### src/rtl/reaction_pkg.sv
// Shared types and constants for the reaction-timer sequencing controller:
// FSM state encoding, display message codes and the LFSR seed/taps.
package reaction_pkg;

  typedef enum logic [2:0] {
    IDLE,
    WAIT,
    RUN,
    DONE,
    CHEAT,
    TIMEOUT
  } state_t;

  typedef enum logic [1:0] {
    MSG_NONE    = 2'd0,
    MSG_CHEAT   = 2'd1,
    MSG_TIMEOUT = 2'd2,
    MSG_VALID   = 2'd3
  } msg_t;

  // Right-shifting Fibonacci LFSR; taps 16,14,13,11 map to bits 0,2,3,5.
  localparam logic [15:0] LFSR_SEED = 16'hACE1;
  localparam logic [15:0] LFSR_TAPS = 16'h002D;

  localparam logic [3:0] BCD_NINE = 4'd9;

  function automatic logic [15:0] lfsr_next(input logic [15:0] cur);
    return {^(cur & LFSR_TAPS), cur[15:1]};
  endfunction

  // Result states: the game is over and only clear leaves them.
  function automatic logic is_final(input state_t s);
    return (s == DONE) || (s == CHEAT) || (s == TIMEOUT);
  endfunction

endpackage

### src/rtl/bcd3_counter.sv
// Three-digit BCD up-counter with ripple carry units -> tens -> hundreds.
// 'terminal' flags the count one below the reaction limit so the caller
// can stop before the limit value is ever displayed.
module bcd3_counter
  import reaction_pkg::*;
#(
  parameter int unsigned TERMINAL = 999
) (
  input  logic       clk,
  input  logic       reset_n,
  input  logic       clr,
  input  logic       inc,
  output logic [3:0] d2,
  output logic [3:0] d1,
  output logic [3:0] d0,
  output logic       terminal
);

  localparam logic [11:0] TERM_BCD = {4'((TERMINAL / 100) % 10),
                                      4'((TERMINAL / 10) % 10),
                                      4'(TERMINAL % 10)};

  logic [3:0] d2_q, d1_q, d0_q;
  logic [3:0] d2_d, d1_d, d0_d;

  // Next count: clear wins over increment; each digit wraps 9 -> 0 and carries.
  always_comb begin
    d2_d = d2_q;
    d1_d = d1_q;
    d0_d = d0_q;
    if (clr) begin
      d2_d = '0;
      d1_d = '0;
      d0_d = '0;
    end else if (inc) begin
      if (d0_q == BCD_NINE) begin
        d0_d = '0;
        if (d1_q == BCD_NINE) begin
          d1_d = '0;
          d2_d = (d2_q == BCD_NINE) ? 4'd0 : d2_q + 4'd1;
        end else begin
          d1_d = d1_q + 4'd1;
        end
      end else begin
        d0_d = d0_q + 4'd1;
      end
    end
  end

  // Digit registers with synchronous active-low reset.
  always_ff @(posedge clk) begin
    if (!reset_n) begin
      d2_q <= '0;
      d1_q <= '0;
      d0_q <= '0;
    end else begin
      d2_q <= d2_d;
      d1_q <= d1_d;
      d0_q <= d0_d;
    end
  end

  assign d2       = d2_q;
  assign d1       = d1_q;
  assign d0       = d0_q;
  assign terminal = ({d2_q, d1_q, d0_q} == TERM_BCD);

endmodule

### src/rtl/reaction_seq_ctrl.sv
// Reaction-timer sequencing controller: button edge detect, pseudo-random
// wait, stimulus LED, millisecond BCD reaction count, cheat/timeout flags.
// Optional build macro BEST_TIME_EN adds a best-result register with
// best_d2/best_d1/best_d0 and a one-cycle new_best pulse.
module reaction_seq_ctrl
  import reaction_pkg::*;
#(
  parameter int unsigned TICK_DIV     = 50000,
  parameter int unsigned DELAY_MIN_MS = 2000,
  parameter int unsigned DELAY_BITS   = 11,
  parameter int unsigned TIMEOUT_MS   = 1000
) (
  input  logic       clk,
  input  logic       reset_n,
  input  logic       start,
  input  logic       stop,
  input  logic       clr,
  output logic       led,
  output logic [3:0] d2,
  output logic [3:0] d1,
  output logic [3:0] d0,
  output logic [1:0] msg,
  output logic       busy,
  output logic       done_tick
`ifdef BEST_TIME_EN
  ,
  output logic [3:0] best_d2,
  output logic [3:0] best_d1,
  output logic [3:0] best_d0,
  output logic       new_best
`endif
);

  localparam int unsigned PW = (TICK_DIV > 1) ? $clog2(TICK_DIV) : 1;
  localparam int unsigned DW = $clog2(DELAY_MIN_MS + (1 << DELAY_BITS));

  state_t        state_q, state_d;
  logic          start_q, stop_q, clr_q;
  logic [15:0]   lfsr_q, lfsr_d;
  logic [PW-1:0] presc_q, presc_d;
  logic [DW-1:0] delay_q, delay_d;
  logic          done_tick_q, done_tick_d;

  logic          start_rise, stop_rise, clr_rise, ms_tick;
  logic          cnt_clr, cnt_inc, cnt_term;
  logic [3:0]    cnt_h, cnt_t, cnt_u;
  msg_t          msg_code;

  assign start_rise = start & ~start_q;
  assign stop_rise  = stop & ~stop_q;
  assign clr_rise   = clr & ~clr_q;
  assign ms_tick    = (presc_q == PW'(TICK_DIV - 1));
  assign lfsr_d     = lfsr_next(lfsr_q);

  bcd3_counter #(
    .TERMINAL (TIMEOUT_MS - 1)
  ) u_count (
    .clk      (clk),
    .reset_n  (reset_n),
    .clr      (cnt_clr),
    .inc      (cnt_inc),
    .d2       (cnt_h),
    .d1       (cnt_t),
    .d0       (cnt_u),
    .terminal (cnt_term)
  );

  // Next-state logic: clear beats everything, then button rises, then ms timers.
  always_comb begin
    state_d = state_q;
    delay_d = delay_q;
    presc_d = ms_tick ? '0 : presc_q + PW'(1);
    cnt_clr = 1'b0;
    cnt_inc = 1'b0;
    if (clr_rise) begin
      state_d = IDLE;
      cnt_clr = 1'b1;
    end else begin
      case (state_q)
        IDLE: begin
          if (start_rise) begin
            delay_d = DW'(DELAY_MIN_MS) + DW'(lfsr_q[DELAY_BITS-1:0]);
            cnt_clr = 1'b1;
            presc_d = '0;
            state_d = WAIT;
          end
        end
        WAIT: begin
          if (stop_rise) begin
            state_d = CHEAT;
          end else if (ms_tick) begin
            if (delay_q == '0) begin
              presc_d = '0;
              state_d = RUN;
            end else begin
              delay_d = delay_q - DW'(1);
            end
          end
        end
        RUN: begin
          // A stop on the same cycle as the limit tick is still a valid result.
          if (stop_rise) begin
            state_d = DONE;
          end else if (ms_tick) begin
            if (cnt_term) begin
              state_d = TIMEOUT;
            end else begin
              cnt_inc = 1'b1;
            end
          end
        end
        default: ;
      endcase
    end
    done_tick_d = is_final(state_d) && !is_final(state_q);
  end

  // Control registers with synchronous active-low reset.
  always_ff @(posedge clk) begin
    if (!reset_n) begin
      state_q     <= IDLE;
      start_q     <= 1'b0;
      stop_q      <= 1'b0;
      clr_q       <= 1'b0;
      lfsr_q      <= LFSR_SEED;
      presc_q     <= '0;
      delay_q     <= '0;
      done_tick_q <= 1'b0;
    end else begin
      state_q     <= state_d;
      start_q     <= start;
      stop_q      <= stop;
      clr_q       <= clr;
      lfsr_q      <= lfsr_d;
      presc_q     <= presc_d;
      delay_q     <= delay_d;
      done_tick_q <= done_tick_d;
    end
  end

  // Message code follows the current result state.
  always_comb begin
    msg_code = MSG_NONE;
    case (state_q)
      DONE:    msg_code = MSG_VALID;
      CHEAT:   msg_code = MSG_CHEAT;
      TIMEOUT: msg_code = MSG_TIMEOUT;
      default: msg_code = MSG_NONE;
    endcase
  end

  assign led       = (state_q == RUN);
  assign busy      = (state_q == WAIT) || (state_q == RUN);
  assign msg       = msg_code;
  assign done_tick = done_tick_q;
  assign d2        = (state_q == TIMEOUT) ? BCD_NINE : cnt_h;
  assign d1        = (state_q == TIMEOUT) ? BCD_NINE : cnt_t;
  assign d0        = (state_q == TIMEOUT) ? BCD_NINE : cnt_u;

`ifdef BEST_TIME_EN
  logic [11:0] best_q, best_d;
  logic        new_best_q, new_best_d;

  // Packed BCD compares numerically, so a plain '<' is the lexicographic test.
  always_comb begin
    best_d     = best_q;
    new_best_d = 1'b0;
    if ((state_q == RUN) && (state_d == DONE) && ({cnt_h, cnt_t, cnt_u} < best_q)) begin
      best_d     = {cnt_h, cnt_t, cnt_u};
      new_best_d = 1'b1;
    end
  end

  // Best result survives clear; only reset restores 999.
  always_ff @(posedge clk) begin
    if (!reset_n) begin
      best_q     <= {BCD_NINE, BCD_NINE, BCD_NINE};
      new_best_q <= 1'b0;
    end else begin
      best_q     <= best_d;
      new_best_q <= new_best_d;
    end
  end

  assign best_d2  = best_q[11:8];
  assign best_d1  = best_q[7:4];
  assign best_d0  = best_q[3:0];
  assign new_best = new_best_q;
`endif

endmodule
### config.mk
export PLATFORM = ihp-sg13g2
export DESIGN_NAME = reaction_seq_ctrl
export DESIGN_NICKNAME = d
export VERILOG_FILES = /design/src/rtl/reaction_pkg.sv /design/src/rtl/bcd3_counter.sv /design/src/rtl/reaction_seq_ctrl.sv
export SDC_FILE = /design/constraint.sdc
export NUM_CORES = 1
export LEC_CHECK = 0
export BUFFER_PORTS_ARGS = -buffer_cell sg13g2_buf_2
export CORE_ASPECT_RATIO = 1.1
export CORE_MARGIN = 30
export CORE_UTILIZATION = 45
export DETAILED_ROUTE_END_ITERATION = 8
export MAX_ROUTING_LAYER = Metal4
export PLACE_DENSITY = 0.72
export SYNTH_ARGS = -nofsm -noshare
export SYNTH_HDL_FRONTEND = slang
export SYNTH_SLANG_ARGS = --single-unit
export TNS_END_PERCENT = 100
### constraint.sdc
create_clock -name clk -period 2.5 [get_ports clk]
set_clock_uncertainty 0.15 [all_clocks]
set_input_delay 0.125 -clock clk [delete_from_list [all_inputs] [get_ports clk]]
set_output_delay 0.125 -clock clk [all_outputs]
set_load 0.02 [all_outputs]
Word-level counts from Yosys, hierarchy flattened. Cells that the tools add are included.

Register bits after elaboration: 63. Output and inout bits: 17.

Add/sub/neg operators: 6. Equality and inequality tests: 17. Muxes and demuxes: 36. Bitwise logic cells: 8. Reduce and logical (&&, ||, !) cells: 15.

Operator list (count): 16-bit two-way mux (6); 12-bit two-way mux (4); 16-bit case mux with 2 select lines (1); 3-bit two-way mux (8); 4-bit two-way mux (6); 12-bit case mux with 2 select lines (1); 16-bit by 1-bit adder with 16-bit output, second input constant (1); 16-bit == test, second input constant (1); 16-bit XOR reduction (1); 11-bit by 11-bit adder with 12-bit output, first input constant (1); 4-bit by 1-bit adder with 4-bit output, second input constant (3); 12-bit == test, second input constant (1); 3-bit == test, second input constant (4); 4-bit == test, second input constant (3); 12-bit logical NOT (1); 12-bit by 1-bit subtractor with 12-bit output, second input constant (1); 3-bit by 2-bit == test with 1-bit output, second input constant (3); 3-bit case mux with 3 select lines (1); 1-bit two-way mux (8); 2-bit inequality test, second input constant (4); 2-bit case mux with 3 select lines (1); 6-bit AND reduction (1); 1-bit logical OR (5); 1-bit NOT (5); other kinds (9) (11).

Depth between registers and ports, before layout. Gate-level depths: netlist of the first run.

Depth after elaboration: 10. Depth in mapped cells: 10. Gate-level depth less buffers: 7.

Modules after synthesis. From an unflattened synthesis of the first run, not the netlist that was laid out.

Cells, all modules: 382. Area total of the unflattened synthesis: 6190.5 µm².

Modules (own cells, without submodules): reaction_seq_ctrl (instances 1, cells an instance 308, area an instance 5002.1 µm²); bcd3_counter (instances 1, cells an instance 74, area an instance 1188.4 µm²).

Least setup slack after synthesis of the first run. Ideal clock, no wire load.

Path kind: register -> register. Start point: reg presc_q[0]. End point: reg u_count.d2_q[0] (netlist: u_count.d2[0]). Arrival time: 1.355 ns. Data required time: 2.228 ns. Path slack: 0.873 ns. Cell stages (with the launch flop): 8. Path buffers: 0. Clock period less this slack: 1.627 ns. Cells stage by stage: dfrbpq_1 -> and4_2 -> and4_1 -> nand4_1 -> nor3_2 -> nand4_1 -> xor2_1 -> nor2_1.

Longest elaborated chain between the ends: 6.

Ends and longest elaborated chain: from (decl) (RTL line reaction_seq_ctrl.sv:40) `logic [PW-1:0] presc_q, presc_d;`; from (signal assigned) (RTL line reaction_seq_ctrl.sv:135) `presc_q <= presc_d;`; 16-bit == test (RTL line reaction_seq_ctrl.sv:52) `assign ms_tick = (presc_q == PW'(TICK_DIV - 1));`; 1-bit two-way mux (RTL line reaction_seq_ctrl.sv:104) `end else if (ms_tick) begin`; 1-bit two-way mux (RTL line reaction_seq_ctrl.sv:102) `if (stop_rise) begin`; 1-bit two-way mux (RTL line reaction_seq_ctrl.sv:79) `case (state_q)`; 1-bit two-way mux (RTL line reaction_seq_ctrl.sv:75) `if (clr_rise) begin`; 3-bit AND reduction (no line); to (signal assigned) (RTL line bcd3_counter.sv:53) `d2_q <= '0;`; to (signal assigned) (RTL line bcd3_counter.sv:57) `d2_q <= d2_d;`; to (decl) (RTL line bcd3_counter.sv:23) `logic [3:0] d2_q, d1_q, d0_q;`.

Every way passes these cells. A chain may end at the register's enable or synchronous reset.

Worst setup path after layout of the first run. Same ends and word-level chain as after synthesis.

==> results of run 1 <==
cells in the final DEF (no fill, tap or decap), drive strengths merged, types with 16 or more instances in the layout:
cell type	count
a21oi	27
tiehi	63
nand2b	19
and2	22
inv	16
nor2	56
xnor2	16
dfrbpq	63
o21ai	27
nor3	19
buf	52
nand2	30
power by group through the flow:
stage | clock [mW] | combinational [mW] | sequential [mW]
finish | 0.759 | 0.148 | 1.41
global route | 0.815 | 0.168 | 1.42
CTS | 0.776 | 0.147 | 1.41
detailed placement | 0 | 0.142 | 1.43
global placement | 0 | 0.141 | 1.43
floorplan | 0 | 0.113 | 1.42
state kept, by name, indices dropped and copies added (netlist names):
| name | count |
|---|---|
| u_count.d0 | 4 |
| u_count.d2 | 4 |
| stop_q | 1 |
| clr_q | 1 |
| delay_q | 12 |
| presc_q | 16 |
| done_tick | 1 |
| lfsr_q | 16 |
| u_count.d1 | 4 |
| state_q | 3 |
| start_q | 1 |
layer usage:
metal / track usage / vias up / routed length (microns)
Metal1: - / 1461 / -
Metal4: 0 / 0 / 127
Metal2: 0.110 / 1184 / 5320
Metal3: 0.0696 / 34 / 4040
Metal5: - / - / 0
worst paths after layout:
| check | end | slack [ps] | depth (start not counted) |
|---|---|---|---|
| worst max-delay path | u_count.d2[0] | 700 | 7 |
| worst min-delay path | lfsr_q[12] | 120 | 1 |
| worst max register to register | u_count.d2[0] | 700 | 7 |
| worst min register to register | lfsr_q[12] | 120 | 1 |
through the flow:
step	std cells	power, mW	cell area, sq um	worst slack, ps	utilization
detailed placement	461	1.57	6690	704	0.503
floorplan	437	1.53	6480	873	-
global placement	461	1.57	6690	768	0.503
CTS	483	2.34	7150	695	0.538
global route	483	2.40	7150	549	0.538
finish	483	2.32	7150	702	0.538
worst register-to-register path: stages (launching register included):
cell	delay [ps]
dfrbpq_1	220
and4_2	230
and4_1	200
nand4_1	260
nor3_2	250
nand4_1	190
xor2_1	130
nor2_1	50
timing repair:
action,in CTS,in global routing
hold endpoints to repair,14,0
setup endpoints to repair,0,0
setup buffers,0,0
hold buffers,4,0
area by class of cell:
| cell class | count | area, sq um |
|---|---|---|
| Fill cell | 782 | 6150 |
| Sequential cell | 63 | 3090 |
| Multi-Input combinational cell | 285 | 2770 |
| Tie cell | 63 | 457 |
| Clock buffer | 17 | 392 |
| Timing Repair Buffer | 39 | 357 |
| Inverter | 15 | 81.6 |
| Clock inverter | 1 | 5.44 |
cells by family (layout without fill, tap and decap cells):
family,after synthesis,in the layout
other,1,63
xor gates and xnor gates,29,29
buffers and inverters,26,72
DFF,63,63
and+or+nand+nor,193,193
muxes,2,2
AOI/OAI and AO/OA,61,61
==> impl_metrics.ini, run 1 <==
[power]
p_sw_uw = 382
p_per_area_nw_per_um2 = 325
ir_worst_vdd_mv = 2.87
p_comb_frac = 0.064
p_seq_frac = 0.609
switching_share = 0.165
clockPowerShare = 0.327
p_leak_nw = 411
p_int_mw = 1.94

[critical_path]
critical-path-top-delay-family = simple AND/OR/NAND/NOR gates
critPathRequiredTime_ps = 2560
critPathLaunchType = flop
cp-startpoint = presc_q[0]
crit_path_end_kind = flop
max_stage_delay_ps = 260
crit_arrival_ps = 1850
cp_slowest_cell = nand4_1
path_cells = and4_2 -> and4_1 -> nand4_1 -> nor3_2 -> nand4_1 -> xor2_1 -> nor2_1
worst-path-buf-inv = 0
timing.rr.start = presc_q[0]
crit_fanout = 5
worstSetupPathType = flop to flop
crit_path_frequent_cell = nand4_1

[flow_run]
maxCapViolations = 0

[yosys]
yosys.area_share.simple = 0.287
synth_comb_area_leader = simple AND/OR/NAND/NOR gates
synth_mux_area_frac = 0.00602
ys.flop_type = dfrbpq_1
ys_top_cells_by_area = dfrbpq_1 51%, nor2_1 6.6%, a21oi_1 4.1%
synth_seq_cells = 63
ys_warn_count = 1
yosysTopAreaCellShare = 0.512
post-synth-top-count-cell = dfrbpq_1
synthTopCellsByCount = 63 x dfrbpq_1, 55 x nor2_1, 28 x nand2_1, 27 x a21oi_1, 27 x o21ai_1
synth-xor-area-share = 0.0698
syn_area_per_cell_sq_um = 16.1
ys_types = 34
synth-seq-area-share = 0.512
synth_compound_area_frac = 0.0960
yosysTopAreaCell = dfrbpq_1
synth_area_sq_um = 6030
synthCells = 375

[placement]
post-dp-hpwl_microns = 7230
gp_congestion = 0.569
io_buffers = 21

[sta]
final.min_clock_period_ps = 1800
rsz0062_at_grt = false
fmax_mhz = 556
finalHoldViolCount = 0
drv_fanout = 1
drv_slew = 0
whs_ps = 115
slew_headroom = 0.884
fin_crit_sh = 0.719
max_slew.worst_pin.slew_ps = 291
finalSetupTns_ps = 0
setup_viol = 0

[cts]
cts_max_path_buffers = 2
numCtsBuffers = 17
clkTransAtPathRegs_ps = 30
clock-sinks = 63
cts_tree = built
clk_latency_ps = 330
htree_levels = 4
postCtsResizedCells = 0
root_buffer = buf_4

[global_routing]
grt_first_pass_wirelength_microns = 16000
grt_start_max_net_pins = 17
grt_overflow = 0
grt_usage = 0.0607
grt_pass1_vias = 2823
antenna_found_initial = 0

[hold_path]
min_path_type = flop to flop
min_from = lfsr_q[13]

[status]
violations = max-fanout violations
status = finished with violations

[detailed_routing]
drtAntennaViolNets = 0
wl_microns = 9490
drcViolationCount = 0
wl_per_cell_microns = 19.7
num_vias = 2679
drt_iter0_drc = 113
viasPerCell = 5.55
firstDrtPassIters = 4

[floorplan]
start_util = 0.453
num_io_pins = 22
num_rows = 32
nWellTaps = 0
die_w_microns = 170
core-area_sq_um = 13300
die_h_microns = 181
die-area_sq_um = 30900

[finish]
synthToLayoutAreaGrowth_pct = 18.6
finalNetCount = 489
post_route_cells_drive_above_1_share = 0.0994
antenna_cells = 0
No activity file was read; power rests on OpenSTA's default activity.
==> inputs of run 2 (changes only) <==
ABC_AREA = 1   (was unset)
PLACE_DENSITY = 0.74   (was 0.72)
clock period = 1.5 ns   (was 2.5 ns; I/O delays follow)
==> run 2 against run 1 <==
Net effect:
- the flow finishes with violations (max-fanout violations, negative setup slack)
- sequential cell count did not move
- first-iteration DRC count is 30% higher
- clock power increased by 84%
- largest power group unchanged
- wire length up 30%
- via count increased by 24%
- non-clock buffer count up 117
- final cell count grew 36%
- critical path depth up 8
- sequential share of layout area down 7.7 points
- design area is 22% higher
==> impl_metrics.ini, run 2 <==
[status]
status = finished with violations
violations = max-fanout violations, negative setup slack

[sta]
rsz0062_at_grt = true
max_slew.worst_pin.slew_ps = 209
fmax_mhz = 603
whs_ps = 113
drv_fanout = 1
slew_headroom = 0.917
drv_slew = 0
setup_viol = 29
fin_crit_sh = 1.11
final.min_clock_period_ps = 1660
finalSetupTns_ps = -2950
finalHoldViolCount = 0
setup_ws_ps = -160

[floorplan]
num_rows = 32
die_h_microns = 182
start_util = 0.455
nWellTaps = 0
die-area_sq_um = 31000
core-area_sq_um = 13300
num_io_pins = 22
die_w_microns = 171

[global_routing]
grt_first_pass_wirelength_microns = 19300
grt_usage = 0.0738
grt_start_max_net_pins = 17
grt_pass1_vias = 3305
grt_overflow = 0
antenna_found_initial = 0

[critical_path]
timing.rr.start = presc_q[0]
critPathLaunchType = flop
critical-path-top-delay-family = simple AND/OR/NAND/NOR gates
worst-path-buf-inv = 7
critPathRequiredTime_ps = 1550
cp_slowest_cell = dfrbpq_2
max_stage_delay_ps = 190
path_cells = nand2_2 -> inv_2 -> nand2_2 -> nor2_2 -> buf_1 -> and3_1 -> inv_2 -> buf_8 -> o21ai_1 -> nand2_2 -> buf_2 -> buf_8 -> inv_8 -> nor2_2 -> nor3_1
cp-startpoint = presc_q[0]
r2r_end = delay_q[10]
crit_path_frequent_cell = nand2_2
crit_path_end_kind = flop
crit_arrival_ps = 1710
reg2reg_slack_ps = -160
worstSetupPathType = flop to flop
crit_fanout = 6
reg2regPathDepth = 15

[detailed_routing]
wl_metal2_microns = 7420
viasPerCell = 5.03
wl_metal3_microns = 4290
drt_iter0_drc = 147
firstDrtPassIters = 4
num_vias = 3312
wl_microns = 12300
drtAntennaViolNets = 0
wl_per_cell_microns = 18.7
drcViolationCount = 0
metal4WireLength_microns = 584

[power]
p_sw_uw = 742
p_seq_frac = 0.570
clockPowerShare = 0.339
power_mw = 4.14
p_int_mw = 3.40
p_per_area_nw_per_um2 = 473
switching_share = 0.179
p_leak_nw = 342
ir_worst_vdd_mv = 6.36
p_comb_frac = 0.092

[finish]
instances_no_fill = 659
fill_cells = 652
final_cell_mix = 113 x buf_1, 63 x tiehi, 55 x dfrbpq_1
final_common_cell = buf_1
reg.largest.list = lfsr_q x16, presc_q x16, delay_q x12
antenna_cells = 0
finalNetCount = 652
synthToLayoutAreaGrowth_pct = 44.6
post_route_cells_drive_above_1_share = 0.285

[placement]
place_inst = 585
gp_congestion = 0.591
io_buffers = 21
dp_slack_ps = -106
post-dp-hpwl_microns = 8320

[yosys]
yosysTopAreaCell = dfrbpq_1
ys.flop_type = dfrbpq_1
synthCells = 416
synth_area_sq_um = 6050
ys_warn_count = 1
post-synth-top-count-cell = inv_1
synthTopCellsByCount = 70 x inv_1, 66 x nor2_1, 63 x dfrbpq_1, 52 x nand2_1, 29 x nor3_1
synth_seq_cells = 63
ys_top_cells_by_area = dfrbpq_1 51%, nor2_1 7.9%, inv_1 6.3%
yosysTopAreaCellShare = 0.510
syn_area_per_cell_sq_um = 14.5
synth-seq-area-share = 0.510
ys_types = 28

[cts]
clk_latency_ps = 330
clock-sinks = 63
cts_tree = built
htree_levels = 4
numCtsBuffers = 17
root_buffer = buf_4
cts_max_path_buffers = 2
clkTransAtPathRegs_ps = 30

[hold_path]
min_path_cells = 2
min_path_type = flop to flop
min_from = lfsr_q[15]
hold_end = lfsr_q[14]

[flow_run]
maxCapViolations = 0
run 2: cell count changes after synthesis, moves of 11 or more:
cell	before	now
a21oi_1	27	13
and2_1	22	2
inv_1	15	70
nand2_1	28	52
nand2_2	2	13
nor2_1	55	66
nor3_1	16	29
xnor2_1	16	4
run 2: worst max path at each step:
stage | endpoint | slack, ps | cells after the start
final | delay_q[10] | -160 | 15
after global routing | delay_q[10] | -260 | 11
after CTS | presc_q[15] | -80 | 17
after detailed placement | presc_q[15] | -110 | 17
after global placement | done_tick | -60 | 10
after floorplan | delay_q[9] | -130 | 10
run 2: cell type report:
cell class,count,area [sq um],area share
repair buffers,156,1450,0.166
clock inverters,1,5.44,0.000622
clock buffers,30,486,0.0556
tie cells,63,457,0.0522
multi-input cells,275,2820,0.322
inverters,71,434,0.0495
flip-flops and latches,63,3100,0.354
run 2: power by group through the flow:
| stage | logic (mW) | clock network, mW | registers [mW] |
|---|---|---|---|
| CTS | 0.331 | 1.43 | 2.36 |
| floorplan | 0.203 | 0 | 2.38 |
| finish | 0.380 | 1.40 | 2.36 |
| global route | 0.418 | 1.50 | 2.36 |
| global placement | 0.289 | 0 | 2.38 |
| detailed placement | 0.298 | 0 | 2.38 |
run 2: per-layer routing:
layer / vias to the layer above / track usage / part of all wire
Metal1: 1779 / - / -
Metal2: 1441 / 0.148 / 0.60
Metal3: 92 / 0.0714 / 0.35
Metal4: 0 / 0.00242 / 0.047
Metal5: - / - / 0
run 2: cell families after synthesis:
logic type,synth area share
AO/OA/AOI/OAI,0.0749
XOR/XNOR,0.0192
buffers and inverters,0.0741
flip-flops,0.510
other,0.00120
AND/OR/NAND/NOR,0.321
run 2: worst register-to-register path, stage by stage, from the launching register on:
cell	delay, ps
dfrbpq_2	190
nand2_2	70
inv_2	40
nand2_2	60
nor2_2	100
buf_1	90
and3_1	130
inv_2	50
buf_8	80
o21ai_1	160
nand2_2	110
buf_2	100
buf_8	80
inv_8	30
nor2_2	30
nor3_1	90
run 2: timing repair:
action,4_1_cts,5_1_grt
pin swaps,19,21
hold buffers,7,0
hold endpoints to repair,22,0
setup buffers,47,13
gates resized for setup,31,78
setup endpoints to repair,28,56
run 2: stage by stage:
step	instance area, sq um	utilization
final	8750	0.658
after global routing	8750	0.658
after CTS	8450	0.635
after detailed placement	7370	0.554
after global placement	7370	0.554
after floorplan	6540	-
